--- src/rtl/wbm_mtest.sv ---
// wbm_mtest: Wishbone classic memory tester (pattern write pass, read/compare pass).
// Define WBM_MTEST_CONT_EN to keep re-running with seed+1 while start stays high.
module wbm_mtest #(
  parameter logic [15:0] ADDR_START = 16'h0000,
  parameter logic [15:0] ADDR_END   = 16'h3FFE,
  parameter int          TIMEOUT    = 64
) (
  input  logic        wb_clk_i,
  input  logic        wb_rst_n,
  input  logic        start,
  input  logic [15:0] seed,
  output logic        busy,
  output logic        done,
  output logic        pass,
  output logic        tmo,
  output logic [7:0]  err_cnt,
  output logic [15:0] err_adr,
  output logic [15:0] err_dat,
  output logic [15:0] wb_adr_o,
  output logic [15:0] wb_dat_o,
  input  logic [15:0] wb_dat_i,
  output logic        wb_cyc_o,
  output logic        wb_stb_o,
  output logic        wb_we_o,
  output logic [1:0]  wb_sel_o,
  input  logic        wb_ack_i
);

  localparam int TW = $clog2(TIMEOUT + 1);

  typedef enum logic [2:0] {
    S_IDLE, S_WR, S_WGAP, S_RD, S_RGAP, S_FIN
  } state_t;

  state_t        r_state;
  state_t        w_state_nx;
  logic [15:0]   r_seed;
  logic [15:0]   r_adr;
  logic [15:0]   r_err_adr;
  logic [15:0]   r_err_dat;
  logic [7:0]    r_err_cnt;
  logic [TW-1:0] r_wait;
  logic          r_tmo;
  logic          r_pass;
  logic          w_cyc;
  logic          w_we;
  logic          w_tmo_hit;
  logic          w_at_end;
  logic          w_wait_max;
  logic          w_miss;
  logic [15:0]   w_pat;

  assign w_pat      = r_adr ^ r_seed;
  assign w_at_end   = (r_adr == ADDR_END);
  assign w_wait_max = (r_wait == TW'(TIMEOUT - 1));
  assign w_miss     = (wb_dat_i != w_pat);

  assign busy     = (r_state != S_IDLE);
  assign done     = (r_state == S_FIN);
  assign pass     = r_pass;
  assign tmo      = r_tmo;
  assign err_cnt  = r_err_cnt;
  assign err_adr  = r_err_adr;
  assign err_dat  = r_err_dat;
  assign wb_cyc_o = w_cyc;
  assign wb_stb_o = w_cyc;
  assign wb_we_o  = w_we;
  assign wb_sel_o = {2{w_cyc}};
  assign wb_adr_o = w_cyc ? r_adr : 16'h0000;
  assign wb_dat_o = w_we ? w_pat : 16'h0000;

  always_ff @(posedge wb_clk_i or negedge wb_rst_n) begin
    if (!wb_rst_n) r_state <= S_IDLE;
    else           r_state <= w_state_nx;
  end

  always_comb begin
    w_state_nx = r_state;
    w_cyc      = 1'b0;
    w_we       = 1'b0;
    w_tmo_hit  = 1'b0;
    unique case (r_state)
      S_IDLE: if (start) w_state_nx = S_WR;
      S_WR, S_RD: begin
        w_cyc = 1'b1;
        w_we  = (r_state == S_WR);
        if (wb_ack_i) begin
          w_state_nx = (r_state == S_WR) ? S_WGAP : S_RGAP;
        end else if (w_wait_max) begin
          w_tmo_hit  = 1'b1;
          w_state_nx = S_FIN;
        end
      end
      S_WGAP: w_state_nx = w_at_end ? S_RD : S_WR;
      S_RGAP: w_state_nx = w_at_end ? S_FIN : S_RD;
      S_FIN: begin
`ifdef WBM_MTEST_CONT_EN
        w_state_nx = (start && !r_tmo) ? S_WR : S_IDLE;
`else
        w_state_nx = S_IDLE;
`endif
      end
      default: w_state_nx = S_IDLE;
    endcase
  end

  always_ff @(posedge wb_clk_i or negedge wb_rst_n) begin
    if (!wb_rst_n) begin
      r_seed    <= '0;
      r_adr     <= '0;
      r_err_adr <= '0;
      r_err_dat <= '0;
      r_err_cnt <= '0;
      r_wait    <= '0;
      r_tmo     <= 1'b0;
      r_pass    <= 1'b0;
    end else begin
      r_wait <= (w_cyc && !wb_ack_i) ? r_wait + 1'b1 : '0;
      if (w_tmo_hit) r_tmo <= 1'b1;
      // pass is frozen on entry to FIN so it is valid with done
      if (w_state_nx == S_FIN && r_state != S_FIN)
        r_pass <= (r_err_cnt == 8'd0) && !r_tmo && !w_tmo_hit;
      unique case (r_state)
        S_IDLE: if (start) begin
          r_seed    <= seed;
          r_adr     <= ADDR_START;
          r_err_cnt <= '0;
          r_err_adr <= '0;
          r_err_dat <= '0;
          r_tmo     <= 1'b0;
          r_pass    <= 1'b0;
        end
        S_RD: if (wb_ack_i && w_miss) begin
          if (r_err_cnt == 8'd0) begin
            r_err_adr <= r_adr;
            r_err_dat <= wb_dat_i;
          end
          if (r_err_cnt != 8'hFF) r_err_cnt <= r_err_cnt + 8'd1;
        end
        S_WGAP: r_adr <= w_at_end ? ADDR_START : r_adr + 16'd2;
        S_RGAP: if (!w_at_end) r_adr <= r_adr + 16'd2;
`ifdef WBM_MTEST_CONT_EN
        S_FIN: if (w_state_nx == S_WR) begin
          r_seed <= r_seed + 16'd1;
          r_adr  <= ADDR_START;
        end
`endif
        default: ;
      endcase
    end
  end

endmodule

--- config.mk ---
export PLATFORM = ihp-sg13g2
export DESIGN_NAME = wbm_mtest
export DESIGN_NICKNAME = d
export VERILOG_FILES = /design/src/rtl/wbm_mtest.sv
export SDC_FILE = /design/constraint.sdc
export NUM_CORES = 1
export LEC_CHECK = 0
export ABC_CLOCK_PERIOD_IN_PS = 3000
export BUFFER_PORTS_ARGS = -buffer_cell sg13g2_buf_2
export CAP_MARGIN = 15
export CORE_MARGIN = 18
export CORE_UTILIZATION = 59
export DETAILED_ROUTE_END_ITERATION = 6
export PLACE_DENSITY_LB_ADDON = 0.08
export SYNTH_ARGS = -nofsm -noshare
export SYNTH_HDL_FRONTEND = slang
export SYNTH_SLANG_ARGS = --single-unit
--- constraint.sdc ---
create_clock -name wb_clk_i -period 3 [get_ports wb_clk_i]
set_input_delay 0.6 -clock wb_clk_i [delete_from_list [all_inputs] [get_ports wb_clk_i]]
set_output_delay 0.6 -clock wb_clk_i [all_outputs]
set_load 0.01 [all_outputs]
==> results of run 1 <==
-- sequential cells by signal, summed over array words and instances (netlist names) --
name / cells
r_state: 3
tmo: 1
pass: 1
err_dat: 16
r_adr: 15
err_cnt: 8
r_wait: 7
r_seed: 16
err_adr: 15
-- worst register-to-register path: stages (launching register included) --
cell      delay (ns)
dfrbpq_1        0.33
xnor2_1         0.17
xnor2_1         0.12
nor4_1          0.21
nand4_1         0.31
nand2_2         0.17
buf_1           0.15
buf_1           0.22
mux2_1          0.22
-- power breakdown --
group / internal (W) / switching, W / total, W
logic: 0.000585 / 0.000608 / 0.00119
registers: 0.00190 / 0.000139 / 0.00204
clock network: 0.000416 / 0.000305 / 0.000721
total: 0.00290 / 0.00105 / 0.00395
-- cells in the mapped netlist --
cell	count
a21o_1	4
dfrbpq_1	82
and3_1	3
or3_1	4
xnor2_1	33
nor2b_2	1
nand3_1	6
nor3_1	6
nor4_1	8
nor2_2	1
buf_2	8
nand2_2	3
nor2b_1	3
nand2b_1	5
nand4_1	11
a22oi_1	2
a21oi_1	11
buf_1	18
or2_1	1
inv_1	13
nand2_1	21
a21oi_2	2
buf_8	9
xor2_1	6
a221oi_1	1
tielo	1
o21ai_1	23
mux2_1	53
nor2_1	38
and3_2	1
mux2_2	1
buf_16	5
nand3b_1	1
nor4_2	1
and2_1	59
and4_1	7
buf_4	7
-- cells by family (layout without fill, tap and decap cells) --
group	Yosys count	count (layout)	share of synthesized area, %
compound gates	43	43	5.01
xor+xnor	39	39	6.69
buf+inv	60	199	9.62
flops	82	82	47.5
mux	54	54	11.6
other cells	1	2	0.0857
simple gates	180	180	19.5
-- cell type report --
class / instances / area (um2) / share of cell area [%]
flip-flops and latches: 82 / 4020 / 42.2
multi-input cells: 316 / 3630 / 38.1
repair buffers: 155 / 1330 / 14.0
clock inverters: 14 / 76.2 / 0.800
tie cells: 2 / 14.5 / 0.152
clock buffers: 17 / 392 / 4.11
inverters: 13 / 70.8 / 0.743
-- stage by stage --
stage	hold slack, ns	cell area [um2]	std cells
CTS	0.321	9530	599
global route	0.332	9530	599
global placement	0.305	9060	568
finish	0.319	9530	599
detailed placement	0.310	9060	568
floorplan	0.285	8470	460
-- how the worst max path moves through the flow --
stage	endpoint	slack [ns]	cells after the start
detailed placement	err_adr[6]	0.80	8
finish	wb_dat_o[0]	0.99	7
global route	err_adr[6]	0.72	8
CTS	err_adr[6]	0.94	8
global placement	err_adr[13]	0.88	8
floorplan	wb_dat_o[10]	1.45	7
-- layer usage --
layer	GRT usage, %	wire length, um	vias up
Metal1	-	-	1857
Metal5	0	0	-
Metal4	0.0567	510	0
Metal3	14.5	7240	94
Metal2	23.8	8780	1627
==> results.ini, run 1 <==
[hold_path]
hp-start=err_cnt[7]
hp-class=reg -> reg
min_to=err_cnt[7]
min_path_cells=2

[worst_setup_path]
slowest_stage=dfrbpq_1
max_stage_delay_ns=0.24
crit_chain=nor2b_2 > buf_1 > nand2b_1 > buf_1 > inv_1 > and2_1 > buf_2
crit_required_ns=2.40
worst-path-max-fanout=8
r2r_slack_ns=0.99
crit_path_start=r_state[2]
rr_startpoint=r_adr[13]
cp_data_arrival_time_ns=1.41
crit_buf_inv=4
cpMostUsedCell=buf_1
reg2reg_to=err_adr[6]
rr_worst_depth=8
critPathCaptureType=primary output
cp_top_family=buffers and inverters
start_kind=flop
critical_path_class=reg -> out

[timing]
drv_fanout=1
worst_clock_skew_ns=0.00420
final.period_utilization_pct=67.1
drv_slew=0
post-route-min-period_ns=2.01
final_hold_viol_count=0
slew_headroom_pct=88.8
rsz0062_at_grt=false
timing.setup.tns_ns=0
worstMarginPinSlew_ns=0.281
final.setup.worst_slack_ns=0.986
setup_viol=0
max_freq_mhz=496

[clock_tree]
cts_buffer_depth=2
ctsResizeCount=0
cts_tree=done
cts_sinks=82
root_buffer=buf_4
h-tree-depth=4
clk_pin_slew_ns=0.04
postCtsSetupBuffers=0
ctsHoldBuffers=0
clk_latency_ns=0.34
cts_made_buffers=17

[run_status]
violations=max-fanout violations
status=finished with violations

[power_and_ir_drop]
peakVddDrop_mv=6.79
finalPower_w=0.00395
leakage_nw=340
power_density_nw_per_um2=415

[run]
cap_viol_max_count=0

[logic_synthesis]
synthesis.area_um2=8470
yosysTopAreaCellShare_pct=47.5
ys_types=37
synth_area_leaders=dfrbpq_1, mux2_1, and2_1, xnor2_1, nor2_1
synth_seq_cells=82
syn_avg_cell_area_um2=18.4
yosys_warnings=1
synthCells=459
synth_top_area_cell=dfrbpq_1
yosysSeqAreaShare_pct=47.5

[die]
dieArea_um2=24300
fp.coreArea_um2=14000
tapCellCount=0
die_x_um=156
initial_core_util_pct=60.4
die_y_um=156
rows=31
pin_count=117

[detailed_routing]
routedWlPerCell_um=27.6
vias_per_cell=5.97
antenna_left=0
first_iter_violations=201
drc=0
drt_pass1_iterations=4
vias=3578
totalWireLength_um=16500

[global_route]
gr-total-overflow=0
grt_max_degree=17
grt_use_total_pct=9.31
grt_pass1_wl_um=25500
grt_pass1_vias=3724
grt_antenna_before_repair=0

[placement]
preCtsSetupSlack_ns=0.799
routabilityCongestion=0.485
port_buffers=114
dp_hpwl_um=12900

[cells_and_area]
num_antenna_cells=0
area_growth_pct=12.6
final_core_util_pct=68.0
drive_gt1_share_pct=23.5
nFillCells=677
layout.nets=623
final_common_cell=buf_2
final_cell_mix=buf_2, dfrbpq_1, and2_1

Power figures use the tool's default switching activity.
==> inputs of run 2 (changes only) <==
Settings changed: ABC_AREA from default to 1, ABC_CLOCK_PERIOD_IN_PS 3000 to 2040, CORE_UTILIZATION 59 to 55.
Clock period 3 ns to 2.04 ns, I/O delays scaled along.
==> results.ini, run 2 <==
[worst_setup_path]
critical_path.endpoint=r_adr[11]
cp_data_arrival_time_ns=2.04  ; +0.63 ns
reg2reg_to=r_adr[11]
worst-path-max-fanout=6  ; -2
rr_startpoint=r_adr[3]
start_kind=flop
critPathCaptureType=flop
critical_path_class=reg -> reg
r2r_slack_ns=0.21  ; -0.78 ns
crit_path_start=r_adr[3]
crit_required_ns=2.25  ; -0.15 ns
rr_worst_depth=11  ; +3

[die]
tapCellCount=0  ; unchanged
dieArea_um2=24900  ; +2.6%
pin_count=117  ; unchanged
die_y_um=158  ; +1.3%
fp.coreArea_um2=14200  ; +1.6%
initial_core_util_pct=57.4  ; -3.1 points
die_x_um=158  ; +1.3%
rows=31  ; unchanged

[detailed_routing]
first_iter_violations=251  ; +25%
routedWlPerCell_um=24.5  ; -11%
antenna_left=0  ; unchanged
totalWireLength_um=17300  ; +4.7%
drc=0  ; unchanged
vias=3939  ; +10%
drt_pass1_iterations=4  ; unchanged
vias_per_cell=5.57  ; -6.7%

[timing]
rsz0062_at_grt=false
final_hold_viol_count=0  ; unchanged
max_freq_mhz=545
setup_viol=0  ; unchanged
worstMarginPinSlew_ns=0.281  ; -0.000146 ns
worst_clock_skew_ns=0.00517  ; +0.000971 ns
slew_headroom_pct=88.8  ; about the same
final.period_utilization_pct=89.9
timing.setup.tns_ns=0  ; unchanged
drv_fanout=1  ; unchanged
post-route-min-period_ns=1.83
drv_slew=0  ; unchanged

[run_status]
violations=max-fanout violations
status=finished with violations

[power_and_ir_drop]
power_density_nw_per_um2=641  ; +55%
leakage_nw=333  ; -2.0%
peakVddDrop_mv=7.07  ; +4.1%

[cells_and_area]
fin_cells=707  ; +18%
layout.nets=731  ; +17%
drive_gt1_share_pct=21.2  ; -2.3 points
final_cell_mix=buf_2, nand2_1, nor2_1, dfrbpq_1, inv_1
final_common_cell=buf_2
nFillCells=746  ; +10%
num_antenna_cells=0  ; unchanged
area_growth_pct=18.3

[logic_synthesis]
synthesis.area_um2=8160  ; -3.6%
synth_area_leaders=dfrbpq_1, nand2_1, nor2_1, nand3_1, xnor2_1
ys_top_cells_by_count=nand2_1, dfrbpq_1, nor2_1
yosysSeqAreaShare_pct=49.2  ; +1.8 points
synth_top_area_cell=dfrbpq_1
yosys_warnings=1  ; unchanged
yosys.cell_count.top_type=nand2_1
syn_avg_cell_area_um2=15.0  ; -19%
yosysTopAreaCellShare_pct=49.2  ; +1.8 points
ys_types=26  ; -30%
synthCells=545  ; +19%
synth_seq_cells=82  ; unchanged
synth_flop_cell=dfrbpq_1

[clock_tree]
clk_latency_ns=0.34  ; about the same
clk_pin_slew_ns=0.03  ; about the same
root_buffer=buf_4
cts_tree=done
cts_sinks=82  ; unchanged
cts_made_buffers=17  ; unchanged
h-tree-depth=4  ; unchanged
cts_buffer_depth=2  ; unchanged

[global_route]
grt_use_total_pct=9.49  ; +0.18 points
grt_pass1_wl_um=26500  ; +4.0%
grt_antenna_before_repair=0  ; unchanged
gr-total-overflow=0  ; unchanged
grt_pass1_vias=4079  ; +9.5%
grt_max_degree=17  ; unchanged

[placement]
port_buffers=114  ; unchanged
dp_hpwl_um=14200  ; +9.8%
routabilityCongestion=0.533  ; +10%
dp_cells=672  ; +18%

[run]
cap_viol_max_count=0  ; unchanged

[hold_path]
hp-class=in -> reg
min_path_cells=2  ; unchanged

run 2: worst min path at each step:
stage	slack, ns	from	endpoint
after floorplan	0.25	r_wait[0]	r_wait[0]
after global placement	0.25	r_wait[0]	r_wait[0]
after detailed placement	0.26	r_wait[0]	r_wait[0]
after CTS	0.25	seed[1]	r_seed[1]
after global routing	0.22	seed[1]	r_seed[1]
final	0.26	seed[1]	r_seed[1]
run 2: per-layer routing:
| metal | global-route usage, % | wire length (um) | up-vias |
|---|---|---|---|
| Metal2 | 23.8 | 9360 | 1756 |
| Metal4 | 0.0918 | 405 | 4 |
| Metal1 | - | - | 2090 |
| Metal5 | 0 | 43 | - |
| Metal3 | 15.1 | 7490 | 89 |
run 2: cell families (layout without fill, tap and decap cells):
group                  count (synthesis)  after routing  synth area share (%)
multiplexers                          16             16                  3.56
AO/OA/AOI/OAI                         25             25                  2.78
flip-flops                            82             82                  49.2
XOR/XNOR                              34             34                  6.05
AND/OR/NAND/NOR                      309            309                  30.6
buffers and inverters                 78            239                  7.69
other                                  1              2                0.0889
run 2: report_power, final:
group          total [W]  switching, W  internal [W]
clock network    0.00106      0.000445      0.000612
logic            0.00204       0.00121      0.000832
registers        0.00309      0.000248       0.00285
run 2: area by class of cell:
cell class	instances	area (um2)	area share (%)
Tie cell	2	14.5	0.150
Clock inverter	14	76.2	0.789
Sequential cell	82	4020	41.6
Timing Repair Buffer	163	1400	14.5
Clock buffer	17	392	4.06
Multi-Input combinational cell	384	3510	36.4
Inverter	45	249	2.57
run 2: repair_timing:
action	CTS	global route
setup buffers	0	4
endpoints found under the hold margin	0	0
setup endpoints to repair	0	14
hold buffers	0	0
gates resized for setup	0	3
run 2: metrics by stage:
stage	util [%]	hold WS, ns	total power, W	cell area (um2)	worst slack, ns
2_1_floorplan	-	0.246	0.00448	8170	0.434
3_3_place_gp	64.3	0.255	0.00510	9150	0.198
3_5_place_dp	64.3	0.263	0.00513	9150	0.105
4_1_cts	67.6	0.246	0.00619	9620	0.0756
5_1_grt	67.8	0.225	0.00652	9650	0.0304
6_report	67.8	0.257	0.00619	9650	0.205
run 2: critical path, cell delays in order (launching register included):
cell	delay (ns)
dfrbpq_1	0.23
inv_1	0.11
nor3_2	0.15
nand3_1	0.15
nor3_2	0.16
nand3_1	0.15
nor3_2	0.17
nand3_1	0.14
o21ai_1	0.14
buf_2	0.19
nand2_1	0.07
o21ai_1	0.04
==> inputs of run 3 (changes only) <==
==> constraint.sdc (replaced) <==
create_clock -name wb_clk_i -period 2.04 [get_ports wb_clk_i]
set_input_delay 0.612 -clock wb_clk_i [delete_from_list [all_inputs] [get_ports wb_clk_i]]
set_output_delay 0.612 -clock wb_clk_i [all_outputs]
set_load 0.01 [all_outputs]
==> results.ini, run 3 (synthesized netlist as in run 2, its figures left out) <==
[detailed_routing]
vias=4093  ; +3.9%
totalWireLength_um=17800  ; +3.0%
routedWlPerCell_um=24.7  ; +0.89%
drt_pass1_iterations=4  ; unchanged
dr_wl_metal4_um=407  ; +0.49%
drt-metal2-wl_um=9770  ; +4.3%
wl_metal3_um=7650  ; +2.2%
vias_per_cell=5.67  ; +1.8%
antenna_left=0  ; unchanged
drc=0  ; unchanged
first_iter_violations=237  ; -5.6%

[cells_and_area]
layout.nets=746  ; +2.1%
multi_input_comb_area_um2=3520  ; +0.21%
final_core_util_pct=68.7  ; +0.88 points
fin_cells=722  ; +2.1%
nFillCells=705  ; -5.5%
num_antenna_cells=0  ; unchanged
final_common_cell=nand2_1
area_growth_pct=19.8
seq_area_um2=4020  ; unchanged
final_cell_mix=nand2_1, buf_2, dfrbpq_1
drive_gt1_share_pct=21.1  ; -0.16 points

[timing]
post-route-min-period_ns=1.93  ; +0.0984 ns
final_hold_viol_count=0  ; unchanged
drv_fanout=1  ; unchanged
max_freq_mhz=517  ; -5.1%
final.setup.worst_slack_ns=0.107  ; -0.0984 ns
rsz0062_at_grt=true
slew_headroom_pct=88.3  ; -0.49 points
setup_viol=0  ; unchanged
drv_slew=0  ; unchanged
worst_clock_skew_ns=0.00571  ; +0.000539 ns
final.period_utilization_pct=94.8  ; +4.8 points
timing.setup.tns_ns=0  ; unchanged
worstMarginPinSlew_ns=0.293  ; +0.0123 ns

[die]
rows=31  ; unchanged
dieArea_um2=24900  ; unchanged
pin_count=117  ; unchanged
die_x_um=158  ; unchanged
die_y_um=158  ; unchanged
initial_core_util_pct=57.4  ; unchanged
fp.coreArea_um2=14200  ; unchanged
tapCellCount=0  ; unchanged

[placement]
preCtsSetupSlack_ns=0.154  ; +0.0499 ns
dp_hpwl_um=14500  ; +2.0%
dp_cells=687  ; +2.2%
port_buffers=114  ; unchanged
routabilityCongestion=0.509  ; -4.5%

[worst_setup_path]
critPathCaptureType=primary output
rr_startpoint=r_adr[2]
reg2reg_to=r_adr[6]
critical_path_class=reg -> out
rr_worst_depth=11  ; unchanged
max_stage_delay_ns=0.20  ; -0.03 ns
r2r_slack_ns=0.26  ; +0.05 ns
slowest_stage=dfrbpq_1
worst-path-max-fanout=8  ; +2
crit_required_ns=1.43  ; -0.82 ns
cpMostUsedCell=nor2_2
start_kind=flop
crit_chain=inv_1 > nor2_2 > inv_4 > nor2_2 > inv_2 > buf_1 > nor2_1 > buf_2
crit_buf_inv=5  ; +3
cp_data_arrival_time_ns=1.32  ; -0.72 ns
cp_top_family=buffers and inverters

[clock_tree]
cts_sinks=82  ; unchanged
root_buffer=buf_4
ctsHoldBuffers=0  ; unchanged
h-tree-depth=4  ; unchanged
cts_tree=done
clk_latency_ns=0.34  ; about the same
cts_made_buffers=17  ; unchanged
clk_pin_slew_ns=0.04  ; about the same
cts_buffer_depth=2  ; unchanged

[global_route]
grt_pass1_wl_um=27100  ; +2.4%
grt_pass1_vias=4090  ; +0.27%
grt_max_degree=17  ; unchanged
grt_use_total_pct=9.75  ; +0.26 points
grt_antenna_before_repair=0  ; unchanged
gr-total-overflow=0  ; unchanged

[run_status]
violations=max-fanout violations
status=finished with violations

[hold_path]
min_path_cells=1  ; -1
hp-start=r_wait[0]
min_to=r_wait[0]
hp-class=reg -> reg

[power_and_ir_drop]
peakVddDrop_mv=9.63  ; +36%
leakage_nw=334  ; +0.28%
power_density_nw_per_um2=643  ; +0.25%

[run]
cap_viol_max_count=0  ; unchanged

==> run 3: cell count changes in the layout (fill, tap and decap cells not counted), sizes merged <==
cell / change
buf: +15
==> run 3: how the worst max path moves through the flow <==
stage               start            to  cells past startpoint
2_1_floorplan  r_state[0]  wb_dat_o[10]                      7
3_3_place_gp     r_adr[2]      r_adr[4]                     11
3_5_place_dp     r_adr[2]      r_adr[6]                     11
4_1_cts        r_state[0]   wb_dat_o[8]                      8
5_1_grt        r_state[0]   wb_dat_o[8]                      8
6_report       r_state[0]   wb_dat_o[8]                      8
==> run 3: cell type report <==
class | instances | area share, %
multi-input combinational | 384 | 36.0
sequential | 82 | 41.1
timing repair buffer | 178 | 15.4
tie | 2 | 0.148
clock inverter | 14 | 0.779
inverter | 45 | 2.60
clock buffer | 17 | 4.01
==> run 3: worst register-to-register path, delay by kind of cell (launching register included) <==
family / cells / stage delay (ns)
DFF: 1 / 0.25
AOI/OAI and AO/OA: 2 / 0.18
and+or+nand+nor: 8 / 1.00
buffers and inverters: 1 / 0.21
==> run 3: per-layer routing <==
layer | up-vias | global-route usage (%) | part of all wire, %
Metal5 | - | 0 | 0
Metal4 | 0 | 0.184 | 2.3
Metal3 | 80 | 15.1 | 43
Metal2 | 1893 | 24.8 | 55
Metal1 | 2120 | - | -
==> run 3: per-stage QoR <==
step | cell area (um2) | power (W) | hold slack (ns)
3_5_place_dp | 9270 | 0.00520 | 0.264
2_1_floorplan | 8170 | 0.00448 | 0.246
3_3_place_gp | 9270 | 0.00515 | 0.262
6_report | 9780 | 0.00629 | 0.273
4_1_cts | 9740 | 0.00627 | 0.275
5_1_grt | 9780 | 0.00662 | 0.296
==> run 3: timing repair <==
item / in CTS / in global routing
pin swaps: 0 / 0
setup buffers: 0 / 4
endpoints found under the setup margin: 13 / 21
gates resized for setup: 3 / 2
==> run 3: where the power goes <==
group / internal (W) / switching, W
registers: 0.00285 / 0.000242
clock network: 0.000612 / 0.000444
logic: 0.000863 / 0.00128
